**config.mk**
```make
export PLATFORM = ihp-sg13g2
export DESIGN_NAME = id_stage_flat
export DESIGN_NICKNAME = d
export VERILOG_FILES = /design/src/rtl/id_stage_if.sv /design/src/rtl/id_stage.sv /design/src/flat_wrapper.sv
export SDC_FILE = /design/constraint.sdc
export NUM_CORES = 1
export LEC_CHECK = 0
export BUFFER_PORTS_ARGS = -buffer_cell sg13g2_buf_2
export CORE_ASPECT_RATIO = 0.75
export CORE_MARGIN = 24
export CORE_UTILIZATION = 35
export DETAILED_ROUTE_END_ITERATION = 10
export PLACE_DENSITY = 0.58
export SYNTH_ARGS = -nofsm -noshare
export SYNTH_HDL_FRONTEND = slang
export SYNTH_SLANG_ARGS = --single-unit
```
**constraint.sdc**
```tcl
create_clock -name clk -period 4.6 [get_ports clk]
set_input_delay 0.23 -clock clk [delete_from_list [all_inputs] [get_ports clk]]
set_output_delay 0.23 -clock clk [all_outputs]
set_load 0.02 [all_outputs]
```
**src/rtl/id_stage_if.sv**
```systemverilog
// id_stage_if: ID/EX pipeline register bus between decode (master) and execute (slave)
interface id_stage_if #(parameter int XLEN = 32);
  logic ex_ready;
  logic id_ex_valid;
  logic [XLEN-1:0] id_ex_pc;
  logic [XLEN-1:0] id_ex_rs1_val;
  logic [XLEN-1:0] id_ex_rs2_val;
  logic [XLEN-1:0] id_ex_imm;
  logic [4:0] id_ex_rs1;
  logic [4:0] id_ex_rs2;
  logic [4:0] id_ex_rd;
  logic [6:0] id_ex_opcode;
  logic [2:0] id_ex_funct3;
  logic id_ex_funct7b5;
  logic id_ex_regwrite;
  logic id_ex_illegal;
  modport master(
    input ex_ready,
    output id_ex_valid, id_ex_pc, id_ex_rs1_val, id_ex_rs2_val, id_ex_imm,
    output id_ex_rs1, id_ex_rs2, id_ex_rd, id_ex_opcode, id_ex_funct3,
    output id_ex_funct7b5, id_ex_regwrite, id_ex_illegal
  );
  modport slave(
    output ex_ready,
    input id_ex_valid, id_ex_pc, id_ex_rs1_val, id_ex_rs2_val, id_ex_imm,
    input id_ex_rs1, id_ex_rs2, id_ex_rd, id_ex_opcode, id_ex_funct3,
    input id_ex_funct7b5, id_ex_regwrite, id_ex_illegal
  );
endinterface

```
**src/rtl/id_stage.sv**
```systemverilog
// id_stage: RV32I decode with WB bypass, load-use stall and ID/EX register
module id_stage #(parameter int XLEN = 32) (
  input  logic clk,
  input  logic reset,
  input  logic if_valid,
  input  logic [31:0] if_instr,
  input  logic [XLEN-1:0] if_pc,
  output logic id_ready,
  input  logic flush,
  output logic [4:0] rf_addr_a,
  output logic [4:0] rf_addr_b,
  input  logic [XLEN-1:0] rf_data_a,
  input  logic [XLEN-1:0] rf_data_b,
  input  logic wb_regwrite,
  input  logic [4:0] wb_rd,
  input  logic [XLEN-1:0] wb_data,
  input  logic ex_load,
  input  logic [4:0] ex_rd,
  id_stage_if.master ex
);
  logic [6:0] opcode;
  logic [4:0] rs1, rs2, rd;
  logic is_r, is_i, is_ld, is_jalr, is_s, is_b, is_lui, is_auipc, is_jal, is_sys;
  logic use_rs1, use_rs2, writes, legal, hazard;
  logic [XLEN-1:0] imm, rs1_val, rs2_val;
  assign opcode = if_instr[6:0];
  assign rs1 = if_instr[19:15];
  assign rs2 = if_instr[24:20];
  assign rd = if_instr[11:7];
  assign rf_addr_a = rs1;
  assign rf_addr_b = rs2;
  always_comb begin
    is_r = opcode == 7'b0110011;
    is_i = opcode == 7'b0010011;
    is_ld = opcode == 7'b0000011;
    is_jalr = opcode == 7'b1100111;
    is_s = opcode == 7'b0100011;
    is_b = opcode == 7'b1100011;
    is_lui = opcode == 7'b0110111;
    is_auipc = opcode == 7'b0010111;
    is_jal = opcode == 7'b1101111;
    is_sys = opcode == 7'b1110011 || opcode == 7'b0001111;
    use_rs1 = is_r | is_i | is_ld | is_jalr | is_s | is_b;
    use_rs2 = is_r | is_s | is_b;
    writes = is_r | is_i | is_ld | is_jalr | is_lui | is_auipc | is_jal;
    legal = writes | is_s | is_b | is_sys;
    imm = (is_i | is_ld | is_jalr) ? {{20{if_instr[31]}}, if_instr[31:20]} :
          is_s ? {{20{if_instr[31]}}, if_instr[31:25], if_instr[11:7]} :
          is_b ? {{19{if_instr[31]}}, if_instr[31], if_instr[7], if_instr[30:25], if_instr[11:8], 1'b0} :
          (is_lui | is_auipc) ? {if_instr[31:12], 12'b0} :
          is_jal ? {{11{if_instr[31]}}, if_instr[31], if_instr[19:12], if_instr[20], if_instr[30:21], 1'b0} :
          '0;
    rs1_val = rs1 == 5'd0 ? '0 : (wb_regwrite && wb_rd == rs1) ? wb_data : rf_data_a;
    rs2_val = rs2 == 5'd0 ? '0 : (wb_regwrite && wb_rd == rs2) ? wb_data : rf_data_b;
    hazard = if_valid & ex_load & (ex_rd != 5'd0) &
             ((use_rs1 & (ex_rd == rs1)) | (use_rs2 & (ex_rd == rs2)));
  end
  assign id_ready = ex.ex_ready & ~hazard;
  always_ff @(posedge clk or posedge reset) begin
    if (reset) begin
      ex.id_ex_valid <= 1'b0;
      ex.id_ex_pc <= '0;
      ex.id_ex_rs1_val <= '0;
      ex.id_ex_rs2_val <= '0;
      ex.id_ex_imm <= '0;
      ex.id_ex_rs1 <= '0;
      ex.id_ex_rs2 <= '0;
      ex.id_ex_rd <= '0;
      ex.id_ex_opcode <= '0;
      ex.id_ex_funct3 <= '0;
      ex.id_ex_funct7b5 <= 1'b0;
      ex.id_ex_regwrite <= 1'b0;
      ex.id_ex_illegal <= 1'b0;
    end else if (flush || (ex.ex_ready && hazard)) begin
      ex.id_ex_valid <= 1'b0;
      ex.id_ex_regwrite <= 1'b0;
      ex.id_ex_illegal <= 1'b0;
    end else if (ex.ex_ready) begin
      ex.id_ex_valid <= if_valid;
      ex.id_ex_pc <= if_pc;
      ex.id_ex_rs1_val <= rs1_val;
      ex.id_ex_rs2_val <= rs2_val;
      ex.id_ex_imm <= imm;
      ex.id_ex_rs1 <= rs1;
      ex.id_ex_rs2 <= rs2;
      ex.id_ex_rd <= rd;
      ex.id_ex_opcode <= opcode;
      ex.id_ex_funct3 <= if_instr[14:12];
      ex.id_ex_funct7b5 <= if_instr[30];
      ex.id_ex_regwrite <= if_valid & writes & (rd != 5'd0);
      ex.id_ex_illegal <= if_valid & ~legal;
    end
  end
endmodule
```
**src/flat_wrapper.sv**
```systemverilog
// flat-port wrapper written by rule: the top's interface ports become plain ports
module id_stage_flat 
#(parameter int XLEN = 32)
  (clk, reset, if_valid, if_instr, if_pc, id_ready, flush, rf_addr_a, rf_addr_b, rf_data_a, rf_data_b, wb_regwrite, wb_rd, wb_data, ex_load, ex_rd, ex_ex_ready, ex_id_ex_valid, ex_id_ex_pc, ex_id_ex_rs1_val, ex_id_ex_rs2_val, ex_id_ex_imm, ex_id_ex_rs1, ex_id_ex_rs2, ex_id_ex_rd, ex_id_ex_opcode, ex_id_ex_funct3, ex_id_ex_funct7b5, ex_id_ex_regwrite, ex_id_ex_illegal);
  id_stage_if #(.XLEN(XLEN)) ex_i ();
  input  logic clk;
  input  logic reset;
  input  logic if_valid;
  input  logic [31:0] if_instr;
  input  logic [XLEN-1:0] if_pc;
  output logic id_ready;
  input  logic flush;
  output logic [4:0] rf_addr_a;
  output logic [4:0] rf_addr_b;
  input  logic [XLEN-1:0] rf_data_a;
  input  logic [XLEN-1:0] rf_data_b;
  input  logic wb_regwrite;
  input  logic [4:0] wb_rd;
  input  logic [XLEN-1:0] wb_data;
  input  logic ex_load;
  input  logic [4:0] ex_rd;
  input wire logic [$bits(ex_i.ex_ready)-1:0] ex_ex_ready;
  output wire logic [$bits(ex_i.id_ex_valid)-1:0] ex_id_ex_valid;
  output wire logic [$bits(ex_i.id_ex_pc)-1:0] ex_id_ex_pc;
  output wire logic [$bits(ex_i.id_ex_rs1_val)-1:0] ex_id_ex_rs1_val;
  output wire logic [$bits(ex_i.id_ex_rs2_val)-1:0] ex_id_ex_rs2_val;
  output wire logic [$bits(ex_i.id_ex_imm)-1:0] ex_id_ex_imm;
  output wire logic [$bits(ex_i.id_ex_rs1)-1:0] ex_id_ex_rs1;
  output wire logic [$bits(ex_i.id_ex_rs2)-1:0] ex_id_ex_rs2;
  output wire logic [$bits(ex_i.id_ex_rd)-1:0] ex_id_ex_rd;
  output wire logic [$bits(ex_i.id_ex_opcode)-1:0] ex_id_ex_opcode;
  output wire logic [$bits(ex_i.id_ex_funct3)-1:0] ex_id_ex_funct3;
  output wire logic [$bits(ex_i.id_ex_funct7b5)-1:0] ex_id_ex_funct7b5;
  output wire logic [$bits(ex_i.id_ex_regwrite)-1:0] ex_id_ex_regwrite;
  output wire logic [$bits(ex_i.id_ex_illegal)-1:0] ex_id_ex_illegal;
  assign ex_i.ex_ready = ex_ex_ready;
  assign ex_id_ex_valid = ex_i.id_ex_valid;
  assign ex_id_ex_pc = ex_i.id_ex_pc;
  assign ex_id_ex_rs1_val = ex_i.id_ex_rs1_val;
  assign ex_id_ex_rs2_val = ex_i.id_ex_rs2_val;
  assign ex_id_ex_imm = ex_i.id_ex_imm;
  assign ex_id_ex_rs1 = ex_i.id_ex_rs1;
  assign ex_id_ex_rs2 = ex_i.id_ex_rs2;
  assign ex_id_ex_rd = ex_i.id_ex_rd;
  assign ex_id_ex_opcode = ex_i.id_ex_opcode;
  assign ex_id_ex_funct3 = ex_i.id_ex_funct3;
  assign ex_id_ex_funct7b5 = ex_i.id_ex_funct7b5;
  assign ex_id_ex_regwrite = ex_i.id_ex_regwrite;
  assign ex_id_ex_illegal = ex_i.id_ex_illegal;
  id_stage #(.XLEN(XLEN)) u_core (.clk(clk), .reset(reset), .if_valid(if_valid), .if_instr(if_instr), .if_pc(if_pc), .id_ready(id_ready), .flush(flush), .rf_addr_a(rf_addr_a), .rf_addr_b(rf_addr_b), .rf_data_a(rf_data_a), .rf_data_b(rf_data_b), .wb_regwrite(wb_regwrite), .wb_rd(wb_rd), .wb_data(wb_data), .ex_load(ex_load), .ex_rd(ex_rd), .ex(ex_i));
endmodule
```
# ---- After elaboration in Yosys (flattened, before gate mapping)
# Index checks and enable logic that the tools add are counted.
dict set report word_totals {
  register_bits 157
  in_bits 177
}
dict set report op_classes {
  eq_ne 15
  n_mux 15
  bitwise_logic 29
  reduce_logical 11
}
# op count
set op_table {}
lappend op_table {{two-way mux 32 bit} 9}
lappend op_table {{equality test 7 bit, second input constant} 4}
lappend op_table {{equality test 7 x 6 -> 1 bit, second input constant} 3}
lappend op_table {{equality test 5 bit} 4}
lappend op_table {{OR 1 bit} 17}
lappend op_table {{equality test 7 x 5 -> 1 bit, second input constant} 2}
lappend op_table {{logical NOT 5 bit} 2}
lappend op_table {{nonzero test 5 bit} 2}
lappend op_table {{AND 1 bit} 9}
lappend op_table {{equality test 7 x 2 -> 1 bit, second input constant} 1}
lappend op_table {{equality test 7 x 4 -> 1 bit, second input constant} 1}
lappend op_table {{two-way mux 1 bit} 6}
lappend op_table {{logical AND 1 bit} 3}
lappend op_table {{NOT 1 bit} 3}
lappend op_table {{logical OR 1 bit} 2}
lappend op_table {{AND reduction 2 bit} 1}
lappend op_table {{nonzero test 2 bit} 1}

# ---- Depth between registers and ports, before layout
# Gate-level depths: netlist (run 1).
dict set report logic_depth {
  depth_word 14
  ltp_mapped 11
  ltp_nobuf 6
}

# ---- Worst setup path after synthesis (run 1)
# OpenSTA, ideal clock, no wires.
dict set report synth_timing {
  kind {input to register}
  start {in if_instr[3]}
  end {reg u_core.ex.id_ex_imm[31] (netlist name)}
  t_arrival_ps 1249
  required_ps 4483
  setup_slack_ps 3234
  path_stages 10
  path_buffers 5
  cell_sequence {buf_8 > nand3b_1 > buf_4 > nor4_2 > a22oi_1 > o21ai_1 > buf_8 > buf_16 > buf_16 > a21o_1}
}
dict set report synth_between {
  elab_chain_len 13
  elab_cells_between_ends 32
}
# item line_no
set synth_lines {}
lappend synth_lines {{start: declaration} flat_wrapper.sv:9} ;# input logic [31:0] if_instr;
lappend synth_lines {{equality test 7 x 6 -> 1 bit or equality test 7 x 5 -> 1 bit (tied branches)} {id_stage.sv:33, id_stage.sv:34}}
lappend synth_lines {{OR 1 bit (5 in series)} id_stage.sv:43} ;# use_rs1 = is_r | is_i | is_ld | is_jalr | is_s | is_b;
lappend synth_lines {{AND 1 bit} id_stage.sv:56} ;# ((use_rs1 & (ex_rd == rs1)) | (use_rs2 & (ex_rd == rs2)));
lappend synth_lines {{OR 1 bit} id_stage.sv:56}
lappend synth_lines {{AND 1 bit} id_stage.sv:55} ;# hazard = if_valid & ex_load & (ex_rd != 5'd0) &
lappend synth_lines {{logical AND 1 bit} id_stage.sv:74} ;# end else if (flush || (ex.ex_ready && hazard)) begin
lappend synth_lines {{logical OR 1 bit} id_stage.sv:74}
lappend synth_lines {{NOT 1 bit (no line)} --}
lappend synth_lines {{AND reduction 2 bit (no line)} --}
# Several ways; a longest one is shown, not always the timed one.
# A chain may end at the register's enable or synchronous reset.

# ---- Worst setup path in the final report (run 1)
dict set report layout_timing {
  start {in if_instr[3]}
  end {reg u_core.ex.id_ex_imm[21] (netlist name)}
}
dict set report layout_between {
  elab_chain_len 13
  elab_cells_between_ends 32
}
# item line_no
set layout_lines {}
lappend layout_lines {{equality test 7 x 6 -> 1 bit or equality test 7 x 5 -> 1 bit (tied branches)} {id_stage.sv:33, id_stage.sv:34}}
lappend layout_lines {{OR 1 bit (5 in series)} id_stage.sv:43}
lappend layout_lines {{AND 1 bit} id_stage.sv:56}
lappend layout_lines {{OR 1 bit} id_stage.sv:56}
lappend layout_lines {{AND 1 bit} id_stage.sv:55}
lappend layout_lines {{logical AND 1 bit} id_stage.sv:74}
lappend layout_lines {{logical OR 1 bit} id_stage.sv:74}
lappend layout_lines {{NOT 1 bit (no line)} --}
lappend layout_lines {{AND reduction 2 bit (no line)} --}
# Several ways; a longest one is shown, not always the timed one.

==> results of run 1 <==
-- per-layer routing --
layer   global-route usage (%)  share of wire [%]  up-vias
Metal5                       0                  0        -
Metal3                    15.3                 50       49
Metal1                       -                  -     3470
Metal2                    17.9                 49     3216
Metal4                       0               0.89        0
-- logic make-up (layout without fill, tap and decap cells) --
group	Yosys count	after routing
flip-flops	157	157
XOR/XNOR	19	19
AO/OA/AOI/OAI	143	143
multiplexers	120	120
AND/OR/NAND/NOR	228	228
buffers and inverters	76	489
-- Yosys cell counts --
cell,n,area share (%)
sg13g2_nand3b_1,3,0.26
sg13g2_mux2_1,120,15
sg13g2_nor3_1,3,0.19
sg13g2_a21oi_1,87,5.4
sg13g2_nand2_1,105,5.2
sg13g2_inv_1,9,0.33
sg13g2_xnor2_1,2,0.20
sg13g2_o21ai_1,43,2.7
sg13g2_buf_16,11,3.4
sg13g2_buf_4,6,0.59
sg13g2_buf_2,19,1.2
sg13g2_nand2_2,6,0.45
sg13g2_and3_1,3,0.26
sg13g2_nor2_1,12,0.59
sg13g2_nor2b_2,1,0.087
sg13g2_nor4_2,4,0.59
sg13g2_buf_8,11,1.8
sg13g2_xor2_1,17,1.7
sg13g2_nor4_1,8,0.59
sg13g2_nor2b_1,5,0.31
sg13g2_and2_1,6,0.37
sg13g2_a22oi_1,9,0.67
sg13g2_or2_1,4,0.25
sg13g2_nand3_1,1,0.062
sg13g2_or4_1,1,0.099
sg13g2_nand2b_1,66,4.1
sg13g2_a221oi_1,2,0.20
sg13g2_a21o_1,2,0.17
sg13g2_buf_1,20,0.99
sg13g2_dfrbpq_1,157,52
-- worst max-delay path, delay by kind of cell --
family                 cells  cell delay (ns)
buffers and inverters      5             1.00
AOI/OAI and AO/OA          3             0.64
and+or+nand+nor            3             0.61
-- stage by stage --
step           total power [mW]  cells  utilization [%]  cell area [um2]  hold WS (ns)
2_1_floorplan              2.44    743                -            14700         0.283
3_3_place_gp               2.68   1103             41.9            17200         0.273
3_5_place_dp               2.68   1103             41.9            17200         0.275
4_1_cts                    4.18   1156             45.7            18700       0.00305
5_1_grt                    4.29   1156             45.7            18700       0.00929
6_report                   4.15   1156             45.7            18700        0.0452
-- report_power, final --
group	total [mW]	switching, mW	internal, mW
Clock	1.50	0.462	1.03
Sequential	2.10	0.0592	2.04
Combinational	0.554	0.300	0.254
Total	4.15	0.822	3.33
-- layout make-up --
cell class	count	share of cell area, %
Inverter	9	0.261
Timing Repair Buffer	428	19.9
Clock buffer	49	8.02
Clock inverter	3	0.0871
Multi-Input combinational cell	510	30.7
Sequential cell	157	41.0
-- final timing paths --
kind | endpoint | slack [ns] | cells past startpoint
setup / recovery | u_core.ex.id_ex_imm[21]$_DFFE_PP0P_ | 2.33 | 11
hold / removal | u_core.ex.id_ex_imm[9]$_DFFE_PP0P_ | 0.05 | 3
setup reg to reg | u_core.ex.id_ex_illegal$_DFFE_PP0P_ | 4.10 | 3
hold reg to reg | u_core.ex.id_ex_imm[18]$_DFFE_PP0P_ | 0.28 | 2
max in group asynchronous | u_core.ex.id_ex_rs2_val[23]$_DFFE_PP0P_ | 3.17 | 7
min in group asynchronous | u_core.ex.id_ex_pc[20]$_DFFE_PP0P_ | 0.21 | 2
-- sequential cells by signal, indices dropped and copies added, names as in the netlist, 3 cells and up --
name / count
u_core.ex.id_ex_funct3: 3
u_core.ex.id_ex_imm: 32
u_core.ex.id_ex_opcode: 7
u_core.ex.id_ex_pc: 32
u_core.ex.id_ex_rd: 5
u_core.ex.id_ex_rs1: 5
u_core.ex.id_ex_rs1_val: 32
u_core.ex.id_ex_rs2: 5
u_core.ex.id_ex_rs2_val: 32
-- timing repair --
action                                  CTS  global route
endpoints found under the hold margin     1             0
hold buffers                              1             0
endpoints found under the setup margin    0             0
==> results list, run 1 <==
- STA puts the critical path data arrival time at 2.50 ns.
* Metal3 Wirelength: 20.8 mm
* Hold Path Origin: if_instr[29]
* Number of max-cap violations: 0
- During I/O placement, the number of pins put on the boundary was 345.
- Sequential elements use 52.5% of the synthesized area.
- Synth Instances: 743
- Fraction of synthesized area in multiplexers: 14.9%
* Final setup violation count: 0
- In this run the worst setup path begins at if_instr[3].
- The core region is 0.0411 mm2.
* Worst path slowest cell: sg13g2_o21ai_1
- Traced cell by cell, the critical path runs through buf_2 -> nand3b_1 -> nor4_2 -> a22oi_1 -> o21ai_1 -> buf_1 -> buf_1 -> buf_1 -> buf_1 -> nand2_1 -> o21ai_1.
- The routed layout has 6,735 vias.
* Ratio of total power to cell area: 222 mW/mm2
* Count of distinct cell types in the synthesized netlist: 30
* Share of synthesized cell area in and, or, nand and nor gates: 13.4%
- WP data required: 4.83 ns
- In this run the static leakage power is 1520 nW.
- Area share of xor/xnor cells in the synthesized design: 1.88%
- The tightest min-delay check is of the input pin to flip-flop type.
- The final critical path takes up 49.3% of the cycle.
- The congestion estimate from routability-driven global placement came to 0.613.
* Initial core utilization: 35.7%
* Worst slew pin tran: 0.677 ns
- The clock period could shrink to 2.27 ns.
* Max Slew Vio Count: 0
- For this block, the initial DRC count from the detailed router was 206.
- Pre-CTS setup slack: 1.94 ns
* Clock-pin slew of the registers on the worst-case setup and hold paths: 0.03 ns
- Initial antenna violation count: 0
- Global Route Usage Sum: 8.26%
- Summing all flip-flop and latch instances after layout gives 0.00769 mm2.
* DIE WIDTH: 284 um
- The first detailed-routing pass took 4 iterations.
- CTS saw 157 sinks.
* Total of warnings raised by yosys: 1
* Largest net degree at the start of global routing: 17
- The number of nets handed over by synthesis was 920.
- Aggregate routed wire length: 41.2 mm
* Type of the setup path with the least slack: input pin to flip-flop
* HPWL after DPL: 34.4 mm
- The number of global-route vias before repair was 7,605.
- The floorplan step defined a die boundary enclosing 0.0640 mm2.
- Headroom to the max-slew limit came out at 73.0%.
- Run status: complete, but fails checks
- Commonest cells after routing, fill and taps aside: sg13g2_buf_2 (344), sg13g2_dfrbpq_1 (157), sg13g2_mux2_1 (120), sg13g2_nand2_1 (105), sg13g2_a21oi_1 (87)
- The checks that failed: fanout limit.
* Highest fanout seen on the critical path: 8
- Average instance area after synthesis: 19.7 um2
- Clock skew on the completed layout was measured at 0 ns.
- Dividing the detail-routed via count by the number of cells gives 5.83.
* Combinational family with the most area after synthesis: multiplexers
* Synth-to-layout area growth: 28.0%
- Buffer depth of the longest clock path: 3
* # port buffers: 344
- TritonCTS built the clock tree.
* Startpoint class of the critical path: input pin
* Share of final-layout standard cells stronger than drive strength 1: 34.9%
* Number of nets in the layout: 1,332
* Most Frequent Cell on Critical Path: sg13g2_buf_1
- Most common cell after layout, fill and taps aside: sg13g2_buf_2
- Clock Tree Root: sg13g2_buf_8
- In the routed design, unresolved DRC markers number 0.
- Number of max-fanout violations in the final report: 1
- Worst reg2reg startpoint: u_core.ex.id_ex_illegal$_DFFE_PP0P_
- Synthesis inferred 157 register bits.
- Number of buffers created by CTS: 49
- Accumulated negative setup slack: 0 ns
* Crit path setup slack, layout: 2.33 ns
- Max H-tree Level: 5
- For this run, the top clock speed supported by timing is 441 MHz.
* RSZ-0062 raised after global routing: no
- After clock tree synthesis, the repair step resized 0 gates.
- The die is 225 um tall.
- Post-route Metal2 wirelength: 20.1 mm
- After detailed routing, the Metal4 layer carries 368 um of wire.
- In this run the cell area of the synthesized design comes to 0.0147 mm2.
- The repair_antennas step left the layout with diodes totalling 0.
- The filler cells instantiated in the layout total 2,457.
* # Post-CTS Setup Buffers: 0
* Capturing element type of the critical path: flip-flop
- Compound-gate portion of the synthesized area: 9.09%
- Standard-cell row count: 46
- Final Hold Viols: 0
- In the final layout, the multi-input gates occupy 0.00575 mm2.
* Clk Latency, worst-skew pair: 0.37 ns
* Routed Antenna Nets: 0
- Longest individual stage delay on the worst path: 0.44 ns
- After detailed routing, the average wire length per cell comes to 35.7 um.
- The first global-routing pass estimated 59.0 mm of wire.
- Across the placement rows, the number of tap cells is 0.
- The total overflow left after global routing is 0.
- Worst vdd rail ir drop: 0.00237 V
No activity file was read; power rests on OpenSTA's default activity.
==> run 2: changes to the inputs <==
clock period = 2.1 ns   (was 4.6 ns; I/O delays follow)
==> run 2 against run 1 <==
  * Combinational power rose by 140%
  * Largest cell class unchanged
  * Cell count rose by 9.1%
  * Sequential power rose by 120%
  * Die area did not move
  * Worst setup slack got worse by 2.2 ns
  * The run still ends with fanout limit unresolved
  * Critical path type unchanged
  * Critical path depth fell by 2
==> results list, run 2 (synthesis gave the netlist of run 1 again) <==
- The flow ran to the end, but the final reports show violations.
* Failing checks: fanout limit
* Die extent in y: 225 um
- The first routing iteration left 301 violations.
* Part of the cycle the worst path needs: 94.3%
- Wire segments on Metal3 add up to 21.1 mm in the final route.
- Clock Skew: 0 ns
- Accumulated negative setup slack: 0 ns
- Startpoint class of the critical path: input pin
* Worst vdd rail ir drop: 0.00534 V
- For this run, the share of the core covered by cells in the final layout is 49.5%.
- The HPWL after detailed placement is 34.6 mm.
* Hold Path Origin: if_instr[22]
- Final Hold Viols: 0
* Final RePlAce weighted congestion: 0.618
* Worst hold margin: 0.0294 ns
- Critical path data arrival time: 2.24 ns
- Share of final-layout standard cells stronger than drive strength 1: 33.4%
* Tap Cells: 0
- Entering global routing, the biggest net connects 17 pins.
* Number of buffers created by CTS: 49
- Counting tap cells, the placed design contains a total of 1,122 instances.
- Core area: 0.0411 mm2
- Commonest cells after routing, fill and taps aside: sg13g2_buf_2 (357), sg13g2_dfrbpq_1 (157), sg13g2_mux2_1 (120), sg13g2_nand2_1 (105)
* Initial antenna violation count: 0
- The die is 284 um wide.
* Number of standard cells in the layout, taps in and fillers out: 1,261
- Max H-tree Level: 5
- Clock-pin slew of the registers on the worst-case setup and hold paths: 0.03 ns
- Area of all placed cells without fillers: 0.0203 mm2
- Count of boundary I/O pins: 345
- Type of the setup path with the least slack: input pin to flip-flop
* Clk Latency, worst-skew pair: 0.36 ns
* Ratio of total power to cell area: 455 mW/mm2
* Number of sinks handled by clock tree synthesis: 157
* Max Slew Vio Count: 0
- Buffer depth of the longest clock path: 3
* Initial core utilization: 35.7%
* Synth-to-layout area growth: 38.9%
- For this block, wires on Metal2 add up to 22.5 mm.
- Final setup violation count: 0
* Clock Tree Root: sg13g2_buf_8
- Worst reg2reg startpoint: u_core.ex.id_ex_valid$_DFFE_PP0P_
* Capturing element type of the critical path: flip-flop
* Number of max-cap violations: 0
- Worst slew pin tran: 0.627 ns
- Most common cell after layout, fill and taps aside: sg13g2_buf_2
* First element of the critical path: if_instr[3]
- Global Route Usage Sum: 8.85%
- The number of antenna diodes in the final layout is 0.
- Using the TritonRoute via totals, the vias-per-cell ratio works out to 5.66.
- After detailed routing, the total wire length is 44.0 mm.
- Worst-case headroom to the max-slew limit: 75.0%
- The number of setup buffers added after CTS is 0.
- RSZ-0062 raised after global routing: no
* Leakage power summed over all cells: 1450 nW
- Based on the critical path, the design can be clocked at up to 505 MHz.
- The final layout contains 1,437 nets.
* Area post-placement: 0.0174 mm2
- TritonCTS built the clock tree.
- The total overflow left after global routing is 0.
- Routed wire per std cell: 34.9 um
* Wire length on Metal4: 385 um
- The first global-routing pass estimated 63.0 mm of wire.
- The number of max-fanout violations in the final report was 1.
* WP data required: 2.36 ns
- Overall via count from detail_route: 7,139
- Highest fanout seen on the critical path: 8
- TritonRoute pass-1 iters: 4
* Vias in the first global route: 7,967
- Routed Antenna Nets: 0
* Type of the worst min-delay path: input pin to flip-flop
* DR DRC count: 0
* Standard-cell row count: 46
- # port buffers: 344
- Clock period minus worst slack: 1.98 ns
- Die ar.: 0.0640 mm2
-- run 2: cell types whose count changed in the layout (fill, tap and decap cells not counted), sizes merged --
cell         change
dlygate4sd3     +86
buf             +19
-- run 2: worst paths after layout --
check / to / cells after the start / slack (ns)
max: u_core.ex.id_ex_pc[21]$_DFFE_PP0P_ / 9 / 0.12
min: u_core.ex.id_ex_rs2[2]$_DFFE_PP0P_ / 2 / 0.03
max reg2reg: u_core.ex.id_ex_valid$_DFFE_PP0P_ / 3 / 1.31
min reg2reg: u_core.ex.id_ex_imm[2]$_DFFE_PP0P_ / 2 / 0.28
max in group asynchronous: u_core.ex.id_ex_imm[4]$_DFFE_PP0P_ / 5 / 1.39
min in group asynchronous: u_core.ex.id_ex_rs1_val[7]$_DFFE_PP0P_ / 2 / 0.05
-- run 2: stage by stage --
| step | setup WS, ns | total power [mW] |
|---|---|---|
| global placement | 0.240 | 5.87 |
| CTS | 0.163 | 9.29 |
| floorplan | 0.424 | 5.32 |
| finish | 0.120 | 9.25 |
| detailed placement | 0.143 | 5.87 |
| global route | 0.0354 | 9.56 |
-- run 2: metal layers --
metal,track usage (%),vias to the layer above,share of wire [%]
Metal1,-,3685,-
Metal2,20.4,3378,51
Metal3,15.4,74,48
Metal4,0,2,0.87
Metal5,0,-,0.016
-- run 2: final cells by class --
type | count | area (um2)
flip-flops and latches | 157 | 7690
clock inverters | 3 | 16.3
multi-input cells | 510 | 5750
clock buffers | 49 | 1500
fillers | 2363 | 20700
repair buffers | 533 | 5340
inverters | 9 | 50.8
-- run 2: critical path, stage by stage --
cell                  delay, ns
sg13g2_dlygate4sd3_1       0.37
sg13g2_buf_2               0.12
sg13g2_nand3b_1            0.32
sg13g2_nor4_2              0.20
sg13g2_a22oi_1             0.15
sg13g2_o21ai_1             0.24
sg13g2_buf_1               0.25
sg13g2_buf_1               0.26
sg13g2_mux2_1              0.22
-- run 2: report_power, final --
| group | total (mW) | switching [mW] | internal, mW |
|---|---|---|---|
| combinational | 1.33 | 0.683 | 0.652 |
| clock | 3.31 | 1.05 | 2.26 |
| sequential | 4.60 | 0.127 | 4.48 |
-- run 2: repair_timing --
action / in CTS / in global routing
hold endpoints to repair: 81 / 8
hold buffers: 78 / 9
gates resized for setup: 0 / 0
==> run 3: changes to the inputs <==
==> constraint.sdc (replaced) <==
create_clock -name clk -period 1.9 [get_ports clk]
set_input_delay 0.38 -clock clk [delete_from_list [all_inputs] [get_ports clk]]
set_output_delay 0.38 -clock clk [all_outputs]
set_load 0.02 [all_outputs]
==> run 3 against run 2 <==
  * The run still ends with fanout limit unresolved
  * Total power is 9.7% higher
  * Worst setup slack better by 0.033 ns
  * Wire length shrank 3.0%
  * Utilization shrank 2.2 points
  * Critical path type is now input pin to output port
  * Combinational power is 5% higher
  * Largest power group unchanged
  * Via count is 4.2% lower
  * Sequential share of layout area up 1.8 points
==> results list, run 3 (synthesis gave the netlist of run 1 again) <==
- The flow ran to the end, but the final reports show violations.
- Failing checks: fanout limit
- Vias per cell: 5.71
- Clk Latency, worst-skew pair: 0.37 ns
- Worst vdd rail ir drop: 0.0102 V
- Part of the cycle the worst path needs: 91.9%
* Max Slew Vio Count: 0
- Overall via count from detail_route: 6,837
* Worst path slowest cell: sg13g2_nand3b_1
- Between clock sinks in the finished design, the worst skew comes to 0 ns.
* # port buffers: 344
- Global Route Usage Sum: 8.51%
- HPWL after DPL: 35.4 mm
* Total congestion overflow: 0
- Number of max-cap violations: 0
- TritonRoute pass-1 iters: 4
- Timing would allow up to 572 MHz.
- The routed design could run at a clock period as short as 1.75 ns.
- The number of antenna violations at the first check in global routing came to 0.
* Synth-to-layout area growth: 32.6%
- Worst hold margin: 0.141 ns
- Count of inserted antenna diode cells: 0
- List of cells traversed by the critical path: buf_2 -> nand3b_1 -> buf_4 -> nor4_2 -> a22oi_1 -> nor2_2 -> buf_1 -> nor2_1 -> buf_2
- Cells with a size suffix above 1 make up 37.9% of the layout.
- The first global-routing pass estimated 60.1 mm of wire.
- Setup violations remaining at the end of the flow were counted as 0.
- Detailed Route Iter0 Violations: 246
- WP data required: 1.52 ns
- The net count of the finished layout is 1,373.
- Worst slew pin tran: 0.335 ns
* Largest net degree at the start of global routing: 17
- Clock Tree Root: sg13g2_buf_8
* RSZ-0062 raised after global routing: no
* Most Frequent Cell on Critical Path: sg13g2_buf_2
- The initialized floorplan defines 46 standard-cell rows.
* Area post-placement: 0.0179 mm2
* Capturing element type of the critical path: output port
- Crit path buffers/inverters: 4
* Final Hold Viols: 0
* Number of buffers created by CTS: 49
- Tap Cells: 0
- Commonest cells after routing, fill and taps aside: sg13g2_buf_2 (369), sg13g2_dfrbpq_1 (157), sg13g2_mux2_1 (120), sg13g2_nand2_1 (105), sg13g2_a21oi_1 (87)
- The die covers 0.0640 mm2.
- Detailed routing placed a total of 485 um of wire on Metal4.
* Type of the setup path with the least slack: input pin to output port
* Core area: 0.0411 mm2
- The routed design uses 21.3 mm of Metal3 wire.
* Buffer depth of the longest clock path: 3
* Clock-pin slew of the registers on the worst-case setup and hold paths: 0.02 ns
- Top cell family by delay on the critical path: simple AND/OR/NAND/NOR gates
- The H-tree was split into 5 levels.
- Longest individual stage delay on the worst path: 0.16 ns
* Routed Antenna Nets: 0
- Type of the worst min-delay path: input pin to flip-flop
- Critical path data arrival time: 1.37 ns
* CTS tree: built
* Most common cell after layout, fill and taps aside: sg13g2_buf_2
- Post-route Metal2 wirelength: 20.9 mm
* Die extent in y: 225 um
* Startpoint class of the critical path: input pin
* Worst-case headroom to the max-slew limit: 86.6%
* DIE WIDTH: 284 um
- The initial utilization of the core area, before any placement, comes to 35.7%.
- In the routed design, unresolved DRC markers number 0.
- Counting every sink on the clock net gives 157.
- The final layout contains routed wiring with a total length of 42.7 mm.
- Post-CTS Hold Buffers: 0
- For this design the ratio of total power to cell area is 522 mW/mm2.
- Vias in the first global route: 7,543
- After routing the design area is 0.0194 mm2.
* Final RePlAce weighted congestion: 0.606
- The analysis attributes to cell leakage a power of 1490 nW.
- Routed wire per std cell: 35.7 um
- The number of max-fanout violations in the final report is 1.
- Highest fanout seen on the critical path: 5
- During I/O placement, the number of pins put on the boundary was 345.
==> run 3: metrics by stage <==
step | power (mW) | cells | setup TNS [ns] | util, % | worst slack (ns)
finish | 10.1 | 1197 | 0 | 47.3 | 0.153
global route | 10.5 | 1197 | 0 | 47.3 | 0.0111
CTS | 10.2 | 1196 | 0 | 47.3 | 0.0191
floorplan | 5.87 | 743 | 0 | - | 0.384
global placement | 6.53 | 1144 | 0 | 43.6 | 0.00120
detailed placement | 6.53 | 1144 | -0.644 | 43.6 | -0.0343
==> run 3: area by class of cell <==
type,count,area (um2)
clock inverter,3,16.3
sequential,157,7690
multi-input combinational,510,5750
inverter,9,54.4
clock buffer,49,1500
timing repair buffer,469,4420
fill,2430,21600
==> run 3: timing repair <==
item	in CTS	in global routing
endpoints found under the setup margin	0	1
gates resized for setup	0	2
setup buffers	0	1
==> run 3: worst paths after layout <==
path                                                          end                                start  slack (ns)  depth (start not counted)
max                                                      id_ready                          if_instr[3]        0.15                          9
min                             u_core.ex.id_ex_valid$_DFFE_PP0P_                                flush        0.14                          2
max reg2reg                   u_core.ex.id_ex_illegal$_DFFE_PP0P_  u_core.ex.id_ex_illegal$_DFFE_PP0P_        1.38                          3
min reg2reg                    u_core.ex.id_ex_imm[0]$_DFFE_PP0P_   u_core.ex.id_ex_imm[0]$_DFFE_PP0P_        0.28                          2
max in group asynchronous       u_core.ex.id_ex_pc[6]$_DFFE_PP0P_                                reset        1.01                          5
min in group asynchronous  u_core.ex.id_ex_rs1_val[9]$_DFFE_PP0P_                                reset        0.25                          2
==> run 3: per-layer routing <==
layer | part of all wire [%] | vias to the layer above | GRT usage, %
Metal1 | - | 3550 | -
Metal2 | 49 | 3217 | 18.8
Metal3 | 50 | 70 | 15.6
Metal4 | 1.1 | 0 | 0
Metal5 | 0 | - | 0
==> run 3: power breakdown <==
| part | internal, mW | switching, mW | total, mW |
|---|---|---|---|
| combinational | 0.652 | 0.735 | 1.39 |
| clock | 2.50 | 1.16 | 3.66 |
| sequential | 4.95 | 0.146 | 5.10 |
